The PDK used here is ASAP7 with modified .lib files: the timing, capacitance and power values were changed, while the .lef, .gds and wire RC files are unchanged. All results below are for the modified .lib, and differ from what the original PDK gives.

<file path="config.mk">
export PLATFORM = asap7
export DESIGN_NAME = host_sequencer
export DESIGN_NICKNAME = d
export VERILOG_FILES = /design/src/rtl/host_sequencer.sv
export SDC_FILE = /design/constraint.sdc
export NUM_CORES = 1
export LEC_CHECK = 0
export BC_NLDM_LIB_FILES = /design/modified/asap7sc7p5t_AO_RVT_FF_nldm_211120.lib /design/modified/asap7sc7p5t_INVBUF_RVT_FF_nldm_220122.lib /design/modified/asap7sc7p5t_OA_RVT_FF_nldm_211120.lib /design/modified/asap7sc7p5t_SIMPLE_RVT_FF_nldm_211120.lib /design/modified/asap7sc7p5t_SEQ_RVT_FF_nldm_220123.lib
export BUFFER_PORTS_ARGS = -buffer_cell BUFx4_ASAP7_75t_R
export CORE_ASPECT_RATIO = 1.1
export CORE_MARGIN = 1
export CORE_UTILIZATION = 45
export CORNER = BC
export DETAILED_ROUTE_END_ITERATION = 10
export GPL_TIMING_DRIVEN = 0
export HOLD_SLACK_MARGIN = 6.0
export PLACE_DENSITY = 0.72
export SLEW_MARGIN = 20
export SYNTH_ARGS = -nofsm -noshare
export SYNTH_HDL_FRONTEND = slang
export SYNTH_SLANG_ARGS = --single-unit
</file>
<file path="constraint.sdc">
# times in ps, capacitances in fF
create_clock -name clk -period 310 [get_ports clk]
set_input_delay 46.5 -clock clk [delete_from_list [all_inputs] [get_ports clk]]
set_output_delay 46.5 -clock clk [all_outputs]
set_load 10 [all_outputs]
</file>
<file path="src/rtl/host_sequencer.sv">
// Host-side command sequencer: program-memory writes, CPU start/ready runs with a
// cycle watchdog, and data-memory byte reads, each answered by one held response.
module host_sequencer #(
  parameter int IW      = 16,
  parameter int AW      = 8,
  parameter int DW      = 8,
  parameter int CNT_W   = 16,
  parameter int MAX_CYC = 1000
) (
  input  logic             clk,
  input  logic             reset,
  input  logic             cmd_valid,
  output logic             cmd_ready,
  input  logic [1:0]       cmd_op,
  input  logic [AW-1:0]    cmd_addr,
  input  logic [IW-1:0]    cmd_data,
  output logic             rsp_valid,
  input  logic             rsp_ready,
  output logic [CNT_W-1:0] rsp_data,
  output logic             rsp_err,
  output logic             pm_we,
  output logic [AW-1:0]    pm_addr,
  output logic [IW-1:0]    pm_wdata,
  output logic [AW-1:0]    dm_addr,
  input  logic [DW-1:0]    dm_rdata,
  output logic             cpu_start,
  input  logic             cpu_ready,
  output logic             cpu_reset
);

  localparam logic [2:0] S_IDLE = 3'd0;
  localparam logic [2:0] S_PWR  = 3'd1;
  localparam logic [2:0] S_STRT = 3'd2;
  localparam logic [2:0] S_RUN  = 3'd3;
  localparam logic [2:0] S_ABRT = 3'd4;
  localparam logic [2:0] S_DRD  = 3'd5;
  localparam logic [2:0] S_DWT  = 3'd6;
  localparam logic [2:0] S_RSP  = 3'd7;

  localparam logic [1:0] OP_PWRITE = 2'd0;
  localparam logic [1:0] OP_RUN    = 2'd1;
  localparam logic [1:0] OP_DREAD  = 2'd2;
  localparam logic [1:0] OP_CYCLES = 2'd3;

  localparam logic [CNT_W-1:0] W_MAX = CNT_W'(MAX_CYC);

  logic [2:0]       r_state;
  logic [AW-1:0]    r_addr;
  logic [IW-1:0]    r_wdata;
  logic [CNT_W-1:0] r_cnt;
  logic             r_first;
  logic [CNT_W-1:0] r_cyc;
  logic             r_cyc_err;
  logic [CNT_W-1:0] r_rsp_data;
  logic             r_rsp_err;

  logic [CNT_W-1:0] w_cnt_inc;
  logic             w_wdog;

  // The counter includes the current cycle, so a finish or watchdog decision
  // uses the incremented value; it saturates rather than wrapping.
  assign w_cnt_inc = (r_cnt == '1) ? r_cnt : r_cnt + CNT_W'(1);
  assign w_wdog    = (w_cnt_inc >= W_MAX);

  always_ff @(posedge clk) begin
    if (reset) begin
      r_state    <= S_IDLE;
      r_addr     <= '0;
      r_wdata    <= '0;
      r_cnt      <= '0;
      r_first    <= 1'b0;
      r_cyc      <= '0;
      r_cyc_err  <= 1'b0;
      r_rsp_data <= '0;
      r_rsp_err  <= 1'b0;
    end else begin
      case (r_state)
        S_IDLE: begin
          if (cmd_valid) begin
            case (cmd_op)
              OP_PWRITE: begin
                r_addr  <= cmd_addr;
                r_wdata <= cmd_data;
                r_state <= S_PWR;
              end
              OP_RUN: begin
                r_cnt   <= '0;
                r_state <= S_STRT;
              end
              OP_DREAD: begin
                r_addr  <= cmd_addr;
                r_state <= S_DRD;
              end
              OP_CYCLES: begin
                r_rsp_data <= r_cyc;
                r_rsp_err  <= r_cyc_err;
                r_state    <= S_RSP;
              end
              default: r_state <= S_IDLE;
            endcase
          end
        end
        S_PWR: begin
          r_rsp_data <= '0;
          r_rsp_err  <= 1'b0;
          r_state    <= S_RSP;
        end
        S_STRT: begin
          r_cnt <= w_cnt_inc;
          if (cpu_ready) begin
            r_first <= 1'b1;
            r_state <= S_RUN;
          end else if (w_wdog) begin
            r_state <= S_ABRT;
          end
        end
        S_RUN: begin
          r_cnt   <= w_cnt_inc;
          r_first <= 1'b0;
          // The CPU is still in FETCH on the first RUN cycle, so its ready is stale.
          if (cpu_ready && !r_first) begin
            r_rsp_data <= w_cnt_inc;
            r_rsp_err  <= 1'b0;
            r_cyc      <= w_cnt_inc;
            r_cyc_err  <= 1'b0;
            r_state    <= S_RSP;
          end else if (w_wdog) begin
            r_state <= S_ABRT;
          end
        end
        S_ABRT: begin
          r_rsp_data <= W_MAX;
          r_rsp_err  <= 1'b1;
          r_cyc      <= r_cnt;
          r_cyc_err  <= 1'b1;
          r_state    <= S_RSP;
        end
        S_DRD: r_state <= S_DWT;
        S_DWT: begin
          r_rsp_data <= CNT_W'(dm_rdata);
          r_rsp_err  <= 1'b0;
          r_state    <= S_RSP;
        end
        S_RSP: begin
          if (rsp_ready) r_state <= S_IDLE;
        end
        default: r_state <= S_IDLE;
      endcase
    end
  end

  assign cmd_ready = (r_state == S_IDLE);
  assign rsp_valid = (r_state == S_RSP);
  assign rsp_data  = r_rsp_data;
  assign rsp_err   = r_rsp_err;
  assign pm_we     = (r_state == S_PWR);
  assign pm_addr   = r_addr;
  assign pm_wdata  = r_wdata;
  assign dm_addr   = r_addr;
  assign cpu_start = (r_state == S_STRT) && cpu_ready;
  assign cpu_reset = (r_state == S_ABRT);

endmodule

</file>
<file path="asap7_excerpts/config.mk">
# Some lines of asap7/config.mk
# The design's config.mk overrides what is set with ?=.
export DONT_USE_CELLS          = *x1p*_ASAP7* *xp*_ASAP7*
export DONT_USE_CELLS          += SDF* ICG*
export MIN_ROUTING_LAYER       ?= M2
export MIN_CLK_ROUTING_LAYER   ?= M4
export MAX_ROUTING_LAYER       ?= M7
</file>
<file path="asap7_excerpts/tech.lef">
# Some lines of asap7/lef/asap7_tech_1x_201209.lef
LAYER M1
  TYPE ROUTING ;
  DIRECTION VERTICAL ;
  PITCH 0.036 ;
  WIDTH 0.018 ;
END M1
LAYER M2
  TYPE ROUTING ;
  DIRECTION HORIZONTAL ;
  WIDTH 0.018 ;
  PITCH 0.045 0.036 ;
END M2
LAYER M3
  TYPE ROUTING ;
  DIRECTION VERTICAL ;
  PITCH 0.036 ;
  WIDTH 0.018 ;
END M3
LAYER M4
  TYPE ROUTING ;
  DIRECTION HORIZONTAL ;
  PITCH 0.048 ;
  WIDTH 0.024 ;
END M4
LAYER M5
  TYPE ROUTING ;
  DIRECTION VERTICAL ;
  PITCH 0.048 ;
  WIDTH 0.024 ;
END M5
LAYER M6
  TYPE ROUTING ;
  DIRECTION HORIZONTAL ;
  PITCH 0.064 ;
  WIDTH 0.032 ;
END M6
LAYER M7
  TYPE ROUTING ;
  DIRECTION VERTICAL ;
  PITCH 0.064 ;
  WIDTH 0.032 ;
  TYPE ROUTING ;
  DIRECTION VERTICAL ;
END M7
# Some lines of asap7/lef/asap7sc7p5t_28_R_1x_220121a.lef
SITE asap7sc7p5t
  CLASS CORE ;
  SIZE 0.054 BY 0.270 ;
END asap7sc7p5t
</file>
<file path="asap7_excerpts/setRC.tcl">
# Some lines of asap7/setRC.tcl
# kohm/um and fF/um, for estimates until the routed wires are extracted.
set_layer_rc -layer M2 -resistance 4.62311E-02 -capacitance 1.84542E-01
set_layer_rc -layer M3 -resistance 3.63251E-02 -capacitance 1.53955E-01
set_layer_rc -layer M4 -resistance 2.03083E-02 -capacitance 1.89434E-01
set_layer_rc -layer M5 -resistance 1.93005E-02 -capacitance 1.71593E-01
set_layer_rc -layer M6 -resistance 1.18619E-02 -capacitance 1.76146E-01
set_layer_rc -layer M7 -resistance 1.25311E-02 -capacitance 1.47030E-01
set_wire_rc -signal -resistance 3.23151E-02 -capacitance 1.73323E-01
set_wire_rc -clock -resistance 5.13971E-02 -capacitance 1.44549E-01
</file>
<file path="asap7_excerpts/modified/cells.lib">
/* Modified .lib (not the original ASAP7 values) */
/* Excerpt of the modified library that the flow read. Cells: for some kinds of gate, the type with
   the most instances after synthesis of run 1. It also covers part of the worst setup path after
   layout of run 1. Delay tables are given for some arcs of that path, cut to the rows and columns
   near its slews and loads. The other tables are samples, cut to their first index points. Units
   and nominal conditions, the same in each file, are given once. Other cells, attributes and tables
   are omitted. */
/* /design/modified/asap7sc7p5t_AO_RVT_FF_nldm_211120.lib (modified) */
library (asap7sc7p5t_AO_RVT_FF_nldm_211120) {
  delay_model : table_lookup;
  capacitive_load_unit (1,ff);
  leakage_power_unit : "1pW";
  time_unit : "1ps";
  voltage_unit : "1V";
  input_threshold_pct_fall : 50;
  input_threshold_pct_rise : 50;
  nom_voltage : 0.77;
  output_threshold_pct_fall : 50;
  output_threshold_pct_rise : 50;
  slew_lower_threshold_pct_fall : 10;
  slew_lower_threshold_pct_rise : 10;
  slew_upper_threshold_pct_fall : 90;
  slew_upper_threshold_pct_rise : 90;
  lu_table_template (delay_template_7x7_x1) {
    variable_1 : input_net_transition;
    variable_2 : total_output_net_capacitance;
  }
  cell (AO21x1_ASAP7_75t_R) {
    area : 0.08748;
    leakage_power () {
      value : 43.468;
    }
    pin (Y) {
      direction : output;
      function : "(A1 * A2) + (B)";
      timing () {
        related_pin : "A1";
        timing_sense : positive_unate;
        timing_type : combinational;
        cell_rise (delay_template_7x7_x1) {
          index_1 ("5, 10, 20");
          index_2 ("0.72, 1.44");
          values ( \
            "10.4597, 12.3893", \
            "11.2044, 13.1372", \
            "12.4375, 14.4056" \
          );
        }
      }
    }
    pin (A1) {
      direction : input;
      capacitance : 0.917612;
      rise_capacitance : 0.917612;
      fall_capacitance : 0.905164;
    }
    pin (A2) {
      direction : input;
      capacitance : 0.938576;
      rise_capacitance : 0.938576;
      fall_capacitance : 0.938321;
    }
    pin (B) {
      direction : input;
      capacitance : 0.939005;
      rise_capacitance : 0.927691;
      fall_capacitance : 0.939005;
    }
  }
}
/* /design/modified/asap7sc7p5t_INVBUF_RVT_FF_nldm_220122.lib (modified) */
library (asap7sc7p5t_INVBUF_RVT_FF_nldm_211120) {
  lu_table_template (delay_template_7x7_x1) {
    variable_1 : input_net_transition;
    variable_2 : total_output_net_capacitance;
  }
  cell (BUFx2_ASAP7_75t_R) {
    area : 0.0729;
    leakage_power () {
      value : 34.7914;
    }
    pin (Y) {
      direction : output;
      function : "A";
      timing () {
        related_pin : "A";
        timing_sense : positive_unate;
        timing_type : combinational;
        cell_rise (delay_template_7x7_x1) {
          index_1 ("5, 10, 20, 40");
          index_2 ("5.76, 11.52");
          values ( \
            "15.3975, 21.6055", \
            "16.6284, 22.8353", \
            "18.7947, 25.0007", \
            "21.8326, 28.0978" \
          );
        }
      }
    }
    pin (A) {
      direction : input;
      capacitance : 0.68091;
      rise_capacitance : 0.68091;
      fall_capacitance : 0.680513;
    }
  }
  cell (BUFx4_ASAP7_75t_R) {
    area : 0.10206;
    pin (Y) {
      direction : output;
      function : "A";
      timing () {
        related_pin : "A";
        timing_sense : positive_unate;
        timing_type : combinational;
        cell_fall (delay_template_7x7_x1) {
          index_1 ("10, 20");
          index_2 ("5.76, 11.52");
          values ( \
            "18.452, 21.8713", \
            "21.2148, 24.6326" \
          );
        }
      }
    }
    pin (A) {
      direction : input;
      capacitance : 0.68672;
      rise_capacitance : 0.68672;
      fall_capacitance : 0.686157;
    }
  }
  cell (INVx1_ASAP7_75t_R) {
    area : 0.04374;
    leakage_power () {
      value : 19.2436;
    }
    pin (Y) {
      direction : output;
      function : "!A";
      timing () {
        related_pin : "A";
        timing_sense : negative_unate;
        timing_type : combinational;
        cell_fall (delay_template_7x7_x1) {
          index_1 ("10, 20, 40, 80");
          index_2 ("1.44, 2.88");
          values ( \
            "6.9843, 10.0053", \
            "8.94098, 12.6358", \
            "11.4547, 16.451", \
            "14.542, 21.1385" \
          );
        }
      }
    }
    pin (A) {
      direction : input;
      capacitance : 0.902505;
      rise_capacitance : 0.902455;
      fall_capacitance : 0.902505;
    }
  }
}
/* /design/modified/asap7sc7p5t_OA_RVT_FF_nldm_211120.lib (modified) */
library (asap7sc7p5t_OA_RVT_FF_nldm_211120) {
  lu_table_template (delay_template_7x7_x1) {
    variable_1 : input_net_transition;
    variable_2 : total_output_net_capacitance;
  }
  power_lut_template (power_template_7x7_x1) {
    variable_1 : input_transition_time;
    variable_2 : total_output_net_capacitance;
  }
  cell (OA211x2_ASAP7_75t_R) {
    area : 0.11664;
    leakage_power () {
      value : 82.4025;
    }
    pin (Y) {
      direction : output;
      function : "(A1 * B * C) + (A2 * B * C)";
      timing () {
        related_pin : "A1";
        timing_sense : positive_unate;
        timing_type : combinational;
        cell_rise (delay_template_7x7_x1) {
          index_1 ("5, 10, 20");
          index_2 ("1.44, 2.88, 5.76");
          values ( \
            "18.9718, 21.7986, 26.4674", \
            "20.3631, 23.0961, 27.7874", \
            "23.0419, 25.8412, 30.5148" \
          );
        }
      }
      internal_power () {
        related_pin : "C";
        when : "(!A1 * A2 * B)";
        rise_power (power_template_7x7_x1) {
          index_1 ("5, 10, 20");
          index_2 ("1.44, 2.88");
          values ( \
            "0.215265, 0.220893", \
            "0.213269, 0.218706", \
            "0.210791, 0.215384" \
          );
        }
      }
    }
    pin (A1) {
      direction : input;
      capacitance : 0.595283;
      rise_capacitance : 0.590303;
      fall_capacitance : 0.595283;
    }
    pin (A2) {
      direction : input;
      capacitance : 0.627461;
      rise_capacitance : 0.627074;
      fall_capacitance : 0.627461;
    }
    pin (B) {
      direction : input;
      capacitance : 0.480719;
      rise_capacitance : 0.480719;
      fall_capacitance : 0.47332;
    }
    pin (C) {
      direction : input;
      capacitance : 0.491987;
      rise_capacitance : 0.491987;
      fall_capacitance : 0.483056;
    }
  }
}
/* /design/modified/asap7sc7p5t_SIMPLE_RVT_FF_nldm_211120.lib (modified) */
library (asap7sc7p5t_SIMPLE_RVT_FF_nldm_250407) {
  lu_table_template (delay_template_7x7) {
    variable_1 : input_net_transition;
    variable_2 : total_output_net_capacitance;
  }
  power_lut_template (power_template_7x7) {
    variable_1 : input_transition_time;
    variable_2 : total_output_net_capacitance;
  }
  cell (AND2x2_ASAP7_75t_R) {
    area : 0.08748;
    cell_leakage_power : 63.9726;
    leakage_power () {
      value : 63.9726;
    }
    pin (Y) {
      direction : output;
      function : "(A * B)";
      timing () {
        related_pin : "A";
        timing_sense : positive_unate;
        timing_type : combinational;
        cell_rise (delay_template_7x7) {
          index_1 ("5, 10");
          index_2 ("1.44, 2.88, 5.76");
          values ( \
            "11.4346, 13.3926, 16.7701", \
            "12.1979, 14.154, 17.527" \
          );
        }
      }
    }
    pin (A) {
      direction : input;
      capacitance : 0.72953;
      rise_capacitance : 0.72953;
      fall_capacitance : 0.714964;
    }
    pin (B) {
      direction : input;
      capacitance : 0.744344;
      rise_capacitance : 0.743219;
      fall_capacitance : 0.744344;
    }
  }
  cell (NAND2x1_ASAP7_75t_R) {
    area : 0.08748;
    cell_leakage_power : 30.6696;
    leakage_power () {
      value : 30.6696;
    }
    pin (Y) {
      direction : output;
      function : "(!A) + (!B)";
      timing () {
        related_pin : "A";
        timing_sense : negative_unate;
        timing_type : combinational;
        cell_rise (delay_template_7x7) {
          index_1 ("5, 10, 20");
          index_2 ("0.72, 1.44, 2.88");
          values ( \
            "5.66111, 7.12276, 9.96399", \
            "6.85761, 8.32799, 11.1886", \
            "8.97484, 10.7244, 13.6977" \
          );
        }
      }
      internal_power () {
        related_pin : "B";
        rise_power (power_template_7x7) {
          index_1 ("5, 10");
          index_2 ("0.72, 1.44");
          values ( \
            "0.370359, 0.404922", \
            "0.337789, 0.367776" \
          );
        }
      }
    }
    pin (A) {
      direction : input;
      capacitance : 1.31636;
      rise_capacitance : 1.31636;
      fall_capacitance : 1.27528;
    }
    pin (B) {
      direction : input;
      capacitance : 1.31827;
      rise_capacitance : 1.31631;
      fall_capacitance : 1.31827;
    }
  }
  cell (NOR2x1_ASAP7_75t_R) {
    area : 0.08748;
    cell_leakage_power : 28.4412;
    leakage_power () {
      value : 28.4412;
    }
    pin (Y) {
      direction : output;
      function : "(!A * !B)";
      timing () {
        related_pin : "A";
        timing_sense : negative_unate;
        timing_type : combinational;
        cell_rise (delay_template_7x7) {
          index_1 ("5, 10");
          index_2 ("0.72, 1.44, 2.88");
          values ( \
            "4.73646, 6.05516, 8.63438", \
            "5.58723, 6.94802, 9.54015" \
          );
        }
      }
    }
    pin (A) {
      direction : input;
      capacitance : 1.28554;
      rise_capacitance : 1.24225;
      fall_capacitance : 1.28554;
    }
    pin (B) {
      direction : input;
      capacitance : 1.30294;
      rise_capacitance : 1.30294;
      fall_capacitance : 1.30063;
    }
  }
  cell (OR2x2_ASAP7_75t_R) {
    area : 0.08748;
    pin (Y) {
      direction : output;
      function : "(A) + (B)";
      timing () {
        related_pin : "A";
        timing_sense : positive_unate;
        timing_type : combinational;
        cell_rise (delay_template_7x7) {
          index_1 ("10, 20, 40");
          index_2 ("1.44, 2.88, 5.76, 11.52");
          values ( \
            "11.2495, 12.9175, 15.8709, 21.4039", \
            "13.338, 15.0059, 17.9515, 23.4914", \
            "16.3643, 18.0652, 21.0508, 26.6163" \
          );
        }
      }
    }
    pin (A) {
      direction : input;
      capacitance : 0.688943;
      rise_capacitance : 0.673813;
      fall_capacitance : 0.688943;
    }
    pin (B) {
      direction : input;
      capacitance : 0.68645;
      rise_capacitance : 0.68645;
      fall_capacitance : 0.685765;
    }
  }
  cell (OR3x1_ASAP7_75t_R) {
    area : 0.08748;
    cell_leakage_power : 26.9385;
    leakage_power () {
      value : 26.9385;
    }
    pin (Y) {
      direction : output;
      function : "(A) + (B) + (C)";
    }
    pin (A) {
      direction : input;
      capacitance : 0.784434;
      rise_capacitance : 0.784434;
      fall_capacitance : 0.78296;
    }
    pin (B) {
      direction : input;
      capacitance : 0.735824;
      rise_capacitance : 0.721752;
      fall_capacitance : 0.735824;
    }
    pin (C) {
      direction : input;
      capacitance : 0.775522;
      rise_capacitance : 0.759796;
      fall_capacitance : 0.775522;
    }
  }
  cell (XNOR2x2_ASAP7_75t_R) {
    area : 0.16038;
    cell_leakage_power : 92.619;
    leakage_power () {
      value : 92.619;
    }
    pin (Y) {
      direction : output;
      function : "(A * B) + (!A * !B)";
      timing () {
        related_pin : "A";
        timing_sense : non_unate;
        timing_type : combinational;
        cell_rise (delay_template_7x7) {
          index_1 ("5, 10, 20");
          index_2 ("1.44, 2.88");
          values ( \
            "18.2471, 20.2424", \
            "19.2638, 21.2639", \
            "21.0434, 23.0409" \
          );
        }
      }
    }
    pin (A) {
      direction : input;
      capacitance : 1.65583;
      rise_capacitance : 1.64602;
      fall_capacitance : 1.65583;
    }
    pin (B) {
      direction : input;
      capacitance : 1.55194;
      rise_capacitance : 1.55194;
      fall_capacitance : 1.40487;
    }
  }
}
/* /design/modified/asap7sc7p5t_SEQ_RVT_FF_nldm_220123.lib (modified) */
library (asap7sc7p5t_SEQ_RVT_FF_nldm_220123) {
  lu_table_template (delay_template_7x7) {
    variable_1 : input_net_transition;
    variable_2 : total_output_net_capacitance;
  }
  power_lut_template (passive_power_template_7x1) {
    variable_1 : input_transition_time;
  }
  cell (DFFHQNx1_ASAP7_75t_R) {
    area : 0.2916;
    leakage_power () {
      value : 84.3909;
    }
    pin (QN) {
      direction : output;
      function : "IQN";
      timing () {
        related_pin : "CLK";
        timing_sense : non_unate;
        timing_type : rising_edge;
        cell_rise (delay_template_7x7) {
          index_1 ("5, 10, 20");
          index_2 ("2.88, 5.76");
          values ( \
            "42.1076, 51.133", \
            "43.6315, 52.6772", \
            "46.204, 55.2309" \
          );
        }
      }
    }
    pin (CLK) {
      direction : input;
      capacitance : 0.767355;
      rise_capacitance : 0.76065;
      fall_capacitance : 0.767355;
      internal_power () {
        when : "(!D * !QN)";
        fall_power (passive_power_template_7x1) {
          index_1 ("5, 10, 20");
          values ( \
            "0.744537, 0.738527, 0.733178" \
          );
        }
      }
    }
    pin (D) {
      direction : input;
      capacitance : 0.913384;
      rise_capacitance : 0.913384;
      fall_capacitance : 0.910306;
    }
    ff (IQN,IQNN) {
      clocked_on : "CLK";
      next_state : "!D";
    }
  }
}
</file>
# results with the modified .lib
# ---- The excerpt's cells in the synthesized netlist of run 1
# cell count area_um2
set synth_cells_by_type {}
lappend synth_cells_by_type {DFFHQNx1 78 22.745}
lappend synth_cells_by_type {INVx1 65 2.843}
lappend synth_cells_by_type {OA211x2 50 5.832}
lappend synth_cells_by_type {BUFx2 45 3.280}
lappend synth_cells_by_type {NAND2x1 42 3.674}
lappend synth_cells_by_type {AND2x2 27 2.362}
lappend synth_cells_by_type {NOR2x1 26 2.274}
lappend synth_cells_by_type {AO21x1 20 1.750}
lappend synth_cells_by_type {OR3x1 15 1.312}
lappend synth_cells_by_type {OR2x2 8 0.700}
lappend synth_cells_by_type {XNOR2x2 3 0.481}
lappend synth_cells_by_type {{types not in the excerpt (20)} 124 15.294}
lappend synth_cells_by_type {{all cells} 503 62.548}

# ---- Cell delays on the worst setup path of the routed design of run 1
# Loads are pin plus wire capacitance. Wire resistance can move a delay away from a plain table lookup.
dict set report layout_launch {
  path_type {flip-flop to output port}
  launch_clk_at_ps 39.4
}
# cell arc edge_in_out input_wire_delay_ps in_slew_ps load_cap_fF cell_delay_ps t_out_ps
set layout_arcs {}
lappend layout_arcs {DFFHQNx1 CLK->QN rise->rise 0.0 17.8 4.49 50.5 89.9}
lappend layout_arcs {BUFx2 A->Y rise->rise 0.3 35.9 10.22 25.5 115.8}
lappend layout_arcs {OR2x2 A->Y rise->rise 0.8 28.5 3.05 16.3 132.9}
lappend layout_arcs {BUFx2 A->Y rise->rise 0.5 9.5 10.24 20.2 153.6}
lappend layout_arcs {INVx1 A->Y rise->fall 1.4 29.0 1.97 11.6 166.5}
lappend layout_arcs {BUFx4 A->Y fall->fall 0.2 14.8 10.27 21.8 188.5}
dict set report layout_path_end {
  arrival_ps 189.7
  required_time_ps 263.5
  slack_ps 73.8
}

# results with the modified .lib
==> Implementation_results.wiki, run 1 <==
{| class="wikitable"
! Metric !! Value
|-
| Buffers added on ports || 92
|-
| Crit Path Category || flip-flop to output port
|-
| Distinct cell type count of the synthesized netlist || 31
|-
| Pre-CTS setup slack || 81.0 ps
|-
| Die X-Extent || 13.2 µm
|-
| Start point of the worst hold path || cmd_op[1]
|-
| Area of the placeable core || 136 µm²
|-
| Area of the multi-input gates || 33.1 µm²
|-
| Sequential cell area in the final layout || 22.7 µm²
|-
| Sort of element at the start of the critical path || flip-flop
|-
| M4 GRT Util || 2.45%
|-
| Yosys warning count || 1
|-
| Resized cells post-CTS || 0
|-
| Number of buffers added to fix hold violations after cts || 0
|-
| Die height || 14.4 µm
|-
| Hold slack || 26.0 ps
|-
| CTS tree || done
|-
| Maximum level of the CTS H-tree || 3
|-
| Final worst path period need || 236 ps
|-
| Minimum setup slack in the final design || 73.8 ps
|-
| Starting density of the core || 46.1%
|-
| Number of sinks on the clock net || 78
|-
| Final total power || 2010 µW
|-
| Number of iterations in the first detailed-routing pass || 4
|-
| Net Count, Synth || 542
|-
| Instance count along the most critical hold path || 3
|-
| Slew margin rel. || 83.1%
|-
| RSZ-0062 raised after global routing || no
|-
| Number of max-cap violations || 0
|-
| CP required || 264 ps
|-
| DRT Wirelength || 1480 µm
|-
| Mapped cell area || 62.5 µm²
|-
| Most frequent cells in the layout || 101 x BUFx4_ASAP7_75t_R, 78 x DFFHQNx1_ASAP7_75t_R, 65 x INVx1_ASAP7_75t_R
|-
| P per Cell Area || 26200 nW/µm²
|-
| Routability Congestion || 0.540
|-
| Hold Path Class || primary input to flip-flop
|-
| Std-Cell Rows || 45
|-
| Tightest Pin Transition || 53.9 ps
|-
| Slack of the worst reg-to-reg path || 77 ps
|-
| # nets final || 645
|-
| Die area || 190 µm²
|-
| Achievable frequency || 4230 MHz
|-
| Half-perimeter wire length after detailed placement || 1140 µm
|-
| Dominant synthesized flop cell || DFFHQNx1_ASAP7_75t_R
|-
| Vias after detailed routing || 4980
|-
| Post-route setup TNS || 0 ps
|-
| Cell at the root of the clock tree || BUFx4_ASAP7_75t_R
|-
| Sequential share of the synthesized area || 36.4%
|-
| Routed wirelength normalized by instance count || 2.11 µm
|-
| Result of the run || completed
|-
| Vias per cell || 7.11
|-
| Layer with the highest usage || M2
|-
| Gate count of the mapped netlist || 503
|-
| Final setup violation count || 0
|-
| Number of buffers between clock root and the deepest sink || 2
|-
| Most common cell after layout, fill and taps aside || BUFx4_ASAP7_75t_R
|-
| Capture instance of the worst register-to-register path || rsp_data[10]$_SDFFE_PP0P_
|-
| Largest net degree at the start of global routing || 13
|-
| M2 Resource Use GR || 20.7%
|-
| Layout cell share with drive strength beyond 1 || 46.6%
|-
| Antenna-violating nets left || 0
|-
| Overall Global Routing Usage || 9.45%
|-
| Total count of max-transition violations in the final report || 0
|-
| Startpoint of the most critical register-to-register path || r_cnt[4]$_SDFFE_PP0P_
|-
| Overflow after GRT || 0
|-
| Total CTS buffers || 9
|-
| IO Count || 93
|-
| Count of antenna diodes in the layout || 0
|-
| First-pass GRT wire length || 2310 µm
|-
| Clock insertion delay at the later pin of the skew report || 41 ps
|-
| Global routing usage on M3 || 19.4%
|-
| Area share of the largest cell type after synthesis || 36.4%
|-
| Area delta synth->final || 22.4%
|-
| Post-CTS setup buffer count || 0
|-
| Post-Layout Cell Count || 700
|-
| Iteration-0 DRC count of the detailed router || 155
|-
| Leakage Power || 0.0271 µW
|-
| Avg Synthesized Cell Area || 0.124 µm²
|-
| Arrival time reported for the critical path endpoint || 190 ps
|-
| Clock Skew || 3.33 ps
|-
| Share of the cycle needed by the critical path after routing || 76.2%
|-
| Clock-pin transition on the worst setup and hold timing paths || 18 ps
|-
| Total of flip-flops plus latches after synthesis || 78
|-
| Hold Path Sink || r_state[2]$_SDFFE_PP0P_
|-
| Placed Cells || 685
|-
| Synth area leader || DFFHQNx1_ASAP7_75t_R
|-
| Number of filler cells placed in the layout || 721
|-
| Max FO, Critical Path || 10
|-
| Worst reg2reg path depth || 8
|-
| Endpoint class of the critical path || output port
|-
| Final routed DRC violation total || 0
|-
| Synth async-reset ratio || 0%
|-
| Top post-synthesis cells by area || DFFHQNx1_ASAP7_75t_R 36%, OA211x2_ASAP7_75t_R 9.3%, OAI22x1_ASAP7_75t_R 6.3%, NAND2x1_ASAP7_75t_R 5.9%, BUFx2_ASAP7_75t_R 5.2%
|-
| Via count of the first global-routing pass || 4525
|-
| Final Hold Viols || 0
|-
| Maximum VDD drop || 11000 µV
|}
==> flip-flops by register name, summed over array words and instances, names as in the netlist <==
name	cells
r_state	3
rsp_err	1
dm_addr	8
r_cyc_err	1
pm_wdata	16
r_first	1
r_cnt	16
rsp_data	16
r_cyc	16
==> worst max-delay path by stage <==
| stage | endpoint | cells after the start | start |
|---|---|---|---|
| after floorplan | rsp_data[13]$_SDFFE_PP0P_ | 9 | r_state[0]$_SDFFE_PP0P_ |
| after global placement | rsp_data[7]$_SDFFE_PP0P_ | 8 | r_cnt[4]$_SDFFE_PP0P_ |
| after detailed placement | rsp_data[7]$_SDFFE_PP0P_ | 8 | r_cnt[4]$_SDFFE_PP0P_ |
| after CTS | cpu_reset | 5 | r_state[2]$_SDFFE_PP0P_ |
| after global routing | cpu_reset | 5 | r_state[2]$_SDFFE_PP0P_ |
| final | cpu_reset | 5 | r_state[2]$_SDFFE_PP0P_ |
==> stage by stage <==
stage,cell area (µm²),util [%]
after floorplan,62.5,-
after global placement,74.6,54.9
after detailed placement,74.6,54.9
after CTS,76.6,56.4
after global routing,76.6,56.4
final,76.6,56.4
==> cell families after synthesis <==
family,count (synthesis),share of synthesized area [%]
AOI/OAI and AO/OA,165,31.7
buffers and inverters,115,10.7
and+or+nand+nor,140,20.0
DFF,78,36.4
xor gates and xnor gates,5,1.28
==> cells in the mapped netlist (all sizes together), types with 8 or more instances <==
cell,n
AND2,27
AND3,9
AO21,20
AOI21,8
BUF,50
DFFHQN,78
INV,65
NAND2,42
NOR2,27
OA21,29
OA211,50
OAI21,8
OAI22,27
OR2,8
OR3,16
OR4,9
==> critical path: stages, from the launching register on <==
cell	delay, ps
DFFHQNx1_ASAP7_75t_R	51
BUFx2_ASAP7_75t_R	25
OR2x2_ASAP7_75t_R	16
BUFx2_ASAP7_75t_R	20
INVx1_ASAP7_75t_R	12
BUFx4_ASAP7_75t_R	22
==> metal layers <==
| metal | part of all wire [%] | up-vias | wire (µm) |
|---|---|---|---|
| M7 | 0 | - | 0 |
| M4 | 9.0 | 72 | 133 |
| M1 | - | 1925 | - |
| M6 | 0 | 0 | 0 |
| M5 | 4.1 | 0 | 60 |
| M3 | 49 | 333 | 722 |
| M2 | 38 | 2650 | 565 |
==> layout make-up <==
class	count	share of cell area [%]
Tap cell	90	3.43
Sequential cell	78	29.7
Buffer	50	5.01
Timing Repair Buffer	92	12.3
Clock inverter	1	0.0952
Multi-Input combinational cell	310	43.3
Clock buffer	14	2.53
Inverter	65	3.71
==> power by group <==
group	leakage [µW]	internal (µW)	switching, µW	total [µW]
Clock	0.000694	175	181	356
Combinational	0.0193	424	701	1120
Sequential	0.00715	491	36.6	527
Total	0.0271	1090	918	2010
Power figures use the tool's default switching activity.
==> inputs of run 2 (changes only) <==
PLACE_DENSITY = 0.75   (was 0.72)
clock period = 207 ps   (was 310 ps; I/O delays follow)
# results with the modified .lib
==> run 2 against run 1 <==
Net effect: die area stayed put; count of clock-buffer cells in the layout is 1 higher; clock power increased by 50%; worst hold slack worse by 16 ps; sequential power grew 50%; via count rose by 1.3%; final area is 3.0% higher.
==> Implementation_results.wiki, run 2 (synthesis gave the netlist of run 1 again) <==
{| class="wikitable"
! Metric !! Value
|-
| Critical Path, Cell by Cell || OR5x2 > OR4x1 > BUFx6f > OR3x2 > OR2x2 > OA21x2 > AO21x1 > OA211x2
|-
| Area delta synth->final || 26.1%
|-
| Die area || 190 µm² (unchanged)
|-
| RSZ-0062 raised after global routing || yes
|-
| Die height || 14.4 µm (unchanged)
|-
| Slack of the worst reg-to-reg path || 1 ps (-76 ps)
|-
| Maximum cell stage delay along the critical path || 45 ps (-6 ps)
|-
| Post-route setup TNS || 0 ps (unchanged)
|-
| Number of buffers added to fix hold violations after cts || 0 (unchanged)
|-
| Overflow after GRT || 0 (unchanged)
|-
| Count of antenna diodes in the layout || 0 (unchanged)
|-
| Number of buffers between clock root and the deepest sink || 2 (unchanged)
|-
| Number of iterations in the first detailed-routing pass || 4 (unchanged)
|-
| Leakage Power || 0.0286 µW (+5.5%)
|-
| Iteration-0 DRC count of the detailed router || 92 (-41%)
|-
| Vias after detailed routing || 5045 (+1.3%)
|-
| CTS tree || done
|-
| Result of the run || completed
|-
| Routability Congestion || 0.551 (+2.1%)
|-
| Share of the cycle needed by the critical path after routing || 99.4%
|-
| Overall Global Routing Usage || 9.67% (+0.23 points)
|-
| # nets final || 665 (+3.1%)
|-
| Clock insertion delay at the later pin of the skew report || 41 ps (about the same)
|-
| Crit Path Category || flip-flop to flip-flop
|-
| Die X-Extent || 13.2 µm (unchanged)
|-
| Core occupancy in the finished layout || 58.1% (+1.7 points)
|-
| Cell at the root of the clock tree || BUFx4_ASAP7_75t_R
|-
| Slew margin rel. || 83.0% (-0.10 points)
|-
| Clock-pin transition on the worst setup and hold timing paths || 18 ps (about the same)
|-
| Hold Path Class || primary input to flip-flop
|-
| Number of sinks on the clock net || 78 (unchanged)
|-
| Half-perimeter wire length after detailed placement || 1140 µm (about the same)
|-
| Capture instance of the worst register-to-register path || rsp_data[14]$_SDFFE_PP0P_
|-
| Antenna-violating nets left || 0 (unchanged)
|-
| CP required || 247 ps (-17 ps)
|-
| Area of the placeable core || 136 µm² (unchanged)
|-
| Std-Cell Rows || 45 (unchanged)
|-
| Sort of element at the start of the critical path || flip-flop
|-
| Hold slack || 9.81 ps (-16.2 ps)
|-
| Startpoint of the most critical register-to-register path || r_cnt[3]$_SDFFE_PP0P_
|-
| Clock Skew || 3.63 ps (+0.299 ps)
|-
| Worst reg2reg path depth || 8 (unchanged)
|-
| Final total power || 3110 µW (+55%)
|-
| M4 GRT Util || 2.04% (-0.42 points)
|-
| IO Count || 93 (unchanged)
|-
| Critical-path cell with the highest stage delay || DFFHQNx2_ASAP7_75t_R
|-
| Layer with the highest usage || M2
|-
| Starting density of the core || 46.1% (unchanged)
|-
| Vias per cell || 7.00 (-1.6%)
|-
| Achievable frequency || 4860 MHz
|-
| Most common cell after layout, fill and taps aside || BUFx4_ASAP7_75t_R
|-
| Minimum setup slack in the final design || 1.27 ps (-72.6 ps)
|-
| Global routing usage on M3 || 20.6% (+1.2 points)
|-
| Total count of max-transition violations in the final report || 0 (unchanged)
|-
| Worst setup path start || r_cnt[3]$_SDFFE_PP0P_
|-
| Maximum VDD drop || 17500 µV (+59%)
|-
| Maximum level of the CTS H-tree || 3 (unchanged)
|-
| Endpoint class of the critical path || flip-flop
|-
| Final Hold Viols || 0 (unchanged)
|-
| Routed wirelength normalized by instance count || 2.10 µm (-0.62%)
|-
| P per Cell Area || 39400 nW/µm² (+50%)
|-
| Layout cell share with drive strength beyond 1 || 50.2% (+3.7 points)
|-
| Final routed DRC violation total || 0 (unchanged)
|-
| Pre-CTS setup slack || -20.7 ps (-102 ps)
|-
| Most frequent cells in the layout || 101 x BUFx4_ASAP7_75t_R, 72 x DFFHQNx1_ASAP7_75t_R, 64 x INVx1_ASAP7_75t_R
|-
| Final worst path period need || 206 ps
|-
| M2 Resource Use GR || 20.8% (+0.098 points)
|-
| Total CTS buffers || 9 (unchanged)
|-
| Tightest Pin Transition || 54.3 ps (+0.325 ps)
|-
| Via count of the first global-routing pass || 4624 (+2.2%)
|-
| Largest net degree at the start of global routing || 13 (unchanged)
|-
| Final setup violation count || 0 (unchanged)
|-
| DRT Wirelength || 1520 µm (+2.4%)
|-
| Setup crit end || rsp_data[14]$_SDFFE_PP0P_
|-
| Buffers added on ports || 92 (unchanged)
|-
| Arrival time reported for the critical path endpoint || 245 ps (+56 ps)
|-
| Number of max-cap violations || 0 (unchanged)
|-
| Max FO, Critical Path || 5 (-5)
|-
| First-pass GRT wire length || 2350 µm (+1.8%)
|}
## run 2: cell types whose count changed in the layout (fill, tap and decap cells not counted), sizes merged
cell,previous run,this run
BUF,156,177
## run 2: where the power goes
part	internal [µW]	switching, µW
Combinational	712	1070
Sequential	735	53.7
Clock	263	273
Total	1710	1400
## run 2: worst min path at each step
stage	depth (start not counted)	start	slack, ps	to
floorplan	2	cmd_op[1]	37	r_state[2]$_SDFFE_PP0P_
detailed placement	1	rsp_data[10]$_SDFFE_PP0P_	42	rsp_data[10]$_SDFFE_PP0P_
global route	3	cmd_op[1]	8	r_state[2]$_SDFFE_PP0P_
finish	3	cmd_op[1]	10	r_state[2]$_SDFFE_PP0P_
global placement	1	rsp_data[2]$_SDFFE_PP0P_	42	rsp_data[2]$_SDFFE_PP0P_
CTS	3	cmd_op[1]	9	r_state[2]$_SDFFE_PP0P_
## run 2: per-layer routing
layer / wire length, µm / vias up
M7: 0 / -
M6: 0 / 0
M5: 50 / 0
M4: 135 / 59
M3: 776 / 353
M2: 552 / 2667
M1: - / 1966
## run 2: cell type report
type	instances	area [µm²]
tap	90	2.62
timing repair buffer	115	11.4
inverter	65	2.86
sequential	78	22.8
clock buffer	15	1.97
multi-input combinational	310	33.2
fill	702	56.9
clock inverter	1	0.0729
buffer	47	3.83
## run 2: critical path, delay by kind of cell (launching register included)
kind | cells | cell delay [ps]
DFF | 1 | 45
AOI/OAI and AO/OA | 3 | 56
and+or+nand+nor | 4 | 88
buffers and inverters | 1 | 14
## run 2: what timing repair did
action                                 4_1_cts  5_1_grt
setup endpoints to repair                   36       30
endpoints found under the hold margin        0        0
pin swaps                                    2        5
setup buffers                               15        7
gates resized for setup                     11       10
cloned                                       1        0
## run 2: metrics by stage
step           instances  instance area, µm²
4_1_cts              717                78.4
3_3_place_gp         685                74.7
6_report             721                78.9
5_1_grt              721                78.9
2_1_floorplan        503                62.7
3_5_place_dp         685                74.7
==> inputs of run 3 (changes only) <==
ABC_AREA = 1   (was not set)
PLACE_DENSITY = 0.74   (was 0.75)
# results with the modified .lib
==> run 3 against run 2 <==
Net effect: sequential share of layout area is 1.3 points lower; synthesized cell count is 9.7% higher; power is 12% higher; cell count is 7.6% higher; area after synthesis is 5.1% higher; critical path depth is 1 higher; clock skew is 0.31 ps higher; largest cell class unchanged; highest routed layer unchanged.
==> Implementation_results.wiki, run 3 <==
{| class="wikitable"
! Metric !! Value
|-
| Result of the run || completed
|-
| Clock insertion delay at the later pin of the skew report || 42 ps (about the same)
|-
| Share of the cycle needed by the critical path after routing || 97.8% (-1.6 points)
|-
| Iteration-0 DRC count of the detailed router || 105 (+14%)
|-
| Clock Skew || 3.94 ps (+0.313 ps)
|-
| Hold Path Sink || pm_wdata[9]$_SDFFE_PP0P_
|-
| Avg Synthesized Cell Area || 0.119 µm² (-4.2%)
|-
| Area delta synth->final || 25.6%
|-
| DRT Wirelength || 1440 µm (-5.1%)
|-
| CTS tree || done
|-
| Highest metal layer with signal wires || M5
|-
| Startpoint of the most critical register-to-register path || r_state[1]$_SDFFE_PP0P_
|-
| Net Count, Synth || 591 (+9.0%)
|-
| M3 WL || 721 µm (-7.1%)
|-
| Most common cell after layout, fill and taps aside || BUFx4_ASAP7_75t_R
|-
| Most used standard cell by instance count after synthesis || INVx1_ASAP7_75t_R
|-
| Share of the synthesized area in compound gates (AO/OA/AOI/OAI) || 25.4% (-6.3 points)
|-
| Area of the placeable core || 142 µm² (+4.7%)
|-
| Starting density of the core || 46.2% (+0.17 points)
|-
| Total CTS buffers || 9 (unchanged)
|-
| Largest net degree at the start of global routing || 15 (+2)
|-
| Die height || 14.7 µm (+2.2%)
|-
| First-pass GRT wire length || 2300 µm (-2.3%)
|-
| Vias per cell || 6.46 (-7.7%)
|-
| Number of buffers between clock root and the deepest sink || 2 (unchanged)
|-
| Routed wirelength normalized by instance count || 1.85 µm (-12%)
|-
| Tightest Pin Transition || 53.7 ps (-0.511 ps)
|-
| Dominant synthesized flop cell || DFFHQNx1_ASAP7_75t_R
|-
| Mapped cell area || 65.7 µm² (+5.1%)
|-
| Max FO, Critical Path || 10 (+5)
|-
| Yosys warning count || 1 (unchanged)
|-
| Final setup violation count || 0 (unchanged)
|-
| Synth area leader || DFFHQNx1_ASAP7_75t_R
|-
| Achievable frequency || 4940 MHz (+1.6%)
|-
| Die area || 198 µm² (+4.3%)
|-
| Post-synthesis simple-gate area fraction || 27.8% (+7.8 points)
|-
| Instance count along the most critical hold path || 2 (-1)
|-
| Count of antenna diodes in the layout || 0 (unchanged)
|-
| Vias after detailed routing || 5013 (-0.63%)
|-
| Buffers added on ports || 92 (unchanged)
|-
| Leading cell types by count after synthesis || 92 x INVx1_ASAP7_75t_R, 78 x DFFHQNx1_ASAP7_75t_R, 55 x NOR2x1_ASAP7_75t_R, 49 x NAND2x1_ASAP7_75t_R, 42 x AND2x2_ASAP7_75t_R
|-
| Overflow after GRT || 0 (unchanged)
|-
| DR WL M4 || 138 µm (+2.2%)
|-
| Number of iterations in the first detailed-routing pass || 4 (unchanged)
|-
| Sequential share of the synthesized area || 34.6% (-1.8 points)
|-
| Post-synthesis share of cell area spent on full adders, half adders and majority gates || 0% (unchanged)
|-
| Cell at the root of the clock tree || BUFx4_ASAP7_75t_R
|-
| Routability Congestion || 0.587 (+6.5%)
|-
| Final worst path period need || 202 ps (-3.30 ps)
|-
| Hold Path Class || primary input to flip-flop
|-
| Maximum level of the CTS H-tree || 3 (unchanged)
|-
| Crit Path Category || flip-flop to flip-flop
|-
| Half-perimeter wire length after detailed placement || 1130 µm (-1.7%)
|-
| Synth async-reset ratio || 0% (unchanged)
|-
| Sort of element at the start of the critical path || flip-flop
|-
| Total count of max-transition violations in the final report || 0 (unchanged)
|-
| Maximum VDD drop || 11300 µV (-35%)
|-
| Die X-Extent || 13.5 µm (+2.1%)
|-
| Top post-synthesis cells by area || DFFHQNx1_ASAP7_75t_R 35%, NOR2x1_ASAP7_75t_R 7.3%, NAND2x1_ASAP7_75t_R 6.5%, INVx1_ASAP7_75t_R 6.1%, AND2x2_ASAP7_75t_R 5.6%
|-
| Capture instance of the worst register-to-register path || r_cnt[5]$_SDFFE_PP0P_
|-
| Antenna-violating nets left || 0 (unchanged)
|-
| Final Hold Viols || 0 (unchanged)
|-
| Total of flip-flops plus latches after synthesis || 78 (unchanged)
|-
| Start point of the worst hold path || cmd_data[9]
|-
| Std-Cell Rows || 46 (+2.2%)
|-
| Via count of the first global-routing pass || 4839 (+4.6%)
|-
| Number of max-cap violations || 0 (unchanged)
|-
| # nets final || 718 (+8.0%)
|-
| Arrival time reported for the critical path endpoint || 237 ps (-9 ps)
|-
| Hold slack || 8.87 ps (-0.934 ps)
|-
| M2 Routed Length || 522 µm (-5.4%)
|-
| Layout cell share with drive strength beyond 1 || 42.0% (-8.3 points)
|-
| Most frequent cells in the layout || 100 x BUFx4_ASAP7_75t_R, 90 x INVx1_ASAP7_75t_R, 70 x DFFHQNx1_ASAP7_75t_R
|-
| Number of filler cells placed in the layout || 768 (+9.4%)
|-
| Clock-pin transition on the worst setup and hold timing paths || 21 ps (+2 ps)
|-
| Leakage Power || 0.0292 µW (+1.8%)
|-
| IO Count || 93 (unchanged)
|-
| Worst reg2reg path depth || 9 (+1)
|-
| Gate count of the mapped netlist || 552 (+9.7%)
|-
| Slew margin rel. || 83.2% (+0.16 points)
|-
| Finished Cell Area || 82.6 µm² (+4.7%)
|-
| Endpoint class of the critical path || flip-flop
|-
| Distinct cell type count of the synthesized netlist || 35 (+13%)
|-
| Largest family of logic cells by synthesized area || simple AND/OR/NAND/NOR gates
|-
| Final routed DRC violation total || 0 (unchanged)
|-
| Number of sinks on the clock net || 78 (unchanged)
|-
| Overall Global Routing Usage || 9.16% (-0.52 points)
|-
| Placed Instance Area || 77.8 µm² (+4.1%)
|-
| Number of buffers added to fix hold violations after cts || 0 (unchanged)
|-
| CP required || 241 ps (-5 ps)
|-
| Area share of the largest cell type after synthesis || 34.6% (-1.8 points)
|-
| Slack of the worst reg-to-reg path || 5 ps (+3 ps)
|-
| Core occupancy in the finished layout || 58.1% (about the same)
|-
| P per Cell Area || 42100 nW/µm² (+6.8%)
|-
| Xor and xnor fraction of the mapped netlist area || 0.488% (-0.79 points)
|}
[run 3: layout make-up]
type                            count  area [µm²]  area share (%)
Multi-Input combinational cell    336        35.4            42.9
Sequential cell                    78        22.9            27.7
Timing Repair Buffer              116        11.6            14.1
Inverter                           99        4.52            5.48
Buffer                             39        3.35            4.06
Tap cell                           92        2.68            3.25
Clock buffer                       11        1.33            1.61
Clock inverter                      5       0.714           0.865
[run 3: worst max-delay path by stage]
stage                                to  cells after the start               startpoint  slack [ps]
2_1_floorplan   r_state[1]$_SDFFE_PP0P_                     11    r_cnt[1]$_SDFFE_PP0P_           4
6_report          r_cnt[5]$_SDFFE_PP0P_                      9  r_state[1]$_SDFFE_PP0P_           5
4_1_cts         r_state[1]$_SDFFE_PP0P_                     11    r_cnt[6]$_SDFFE_PP0P_         0.2
3_5_place_dp    r_state[1]$_SDFFE_PP0P_                     11    r_cnt[0]$_SDFFE_PP0P_         -12
5_1_grt        rsp_data[6]$_SDFFE_PP0P_                     10  r_state[2]$_SDFFE_PP0P_        -0.1
3_3_place_gp   rsp_data[8]$_SDFFE_PP0P_                     10  r_state[1]$_SDFFE_PP0P_         -10
[run 3: worst max-delay path: stages (launching register included)]
cell and delay, ps:
DFFHQNx2_ASAP7_75t_R 50, BUFx3_ASAP7_75t_R 14, AND3x1_ASAP7_75t_R 15, BUFx3_ASAP7_75t_R 16, INVx3_ASAP7_75t_R 12, AO21x1_ASAP7_75t_R 20
OAI21x1_ASAP7_75t_R 15, BUFx3_ASAP7_75t_R 18, AO32x1_ASAP7_75t_R 17, AND2x2_ASAP7_75t_R 12
[run 3: routing by layer]
layer / global-route usage, % / vias up
M4: 3.05 / 62
M5: 3.47 / 0
M1: - / 2056
M7: 0 / -
M6: 0 / 0
M2: 19.2 / 2603
M3: 18.8 / 292
[run 3: cells by family after synthesis]
| kind of cell | after synthesis |
|---|---|
| buffers and inverters | 138 |
| xor gates and xnor gates | 2 |
| DFF | 78 |
| and+or+nand+nor | 190 |
| AOI/OAI and AO/OA | 144 |
[run 3: report_power, final]
part / switching (µW) / leakage, µW / internal [µW]
Clock: 307 / 0.000662 / 196
Combinational: 1280 / 0.0211 / 801
Sequential: 85.5 / 0.00735 / 799
Total: 1680 / 0.0292 / 1800
[run 3: repair_timing]
action	in CTS	in global routing
endpoints found under the setup margin	31	45
pin swaps	1	6
gates resized for setup	7	17
setup buffers	7	15
cloned	0	2
hold endpoints to repair	0	0
[run 3: per-stage QoR]
step	setup WS [ps]	total power [µW]	setup TNS (ps)	instances
5_1_grt	-0.127	3560	-0.127	776
2_1_floorplan	3.88	2470	0	552
6_report	4.57	3470	0	776
4_1_cts	0.164	3370	0	759
3_3_place_gp	-9.71	2830	-166	736
3_5_place_dp	-12.1	2840	-206	736
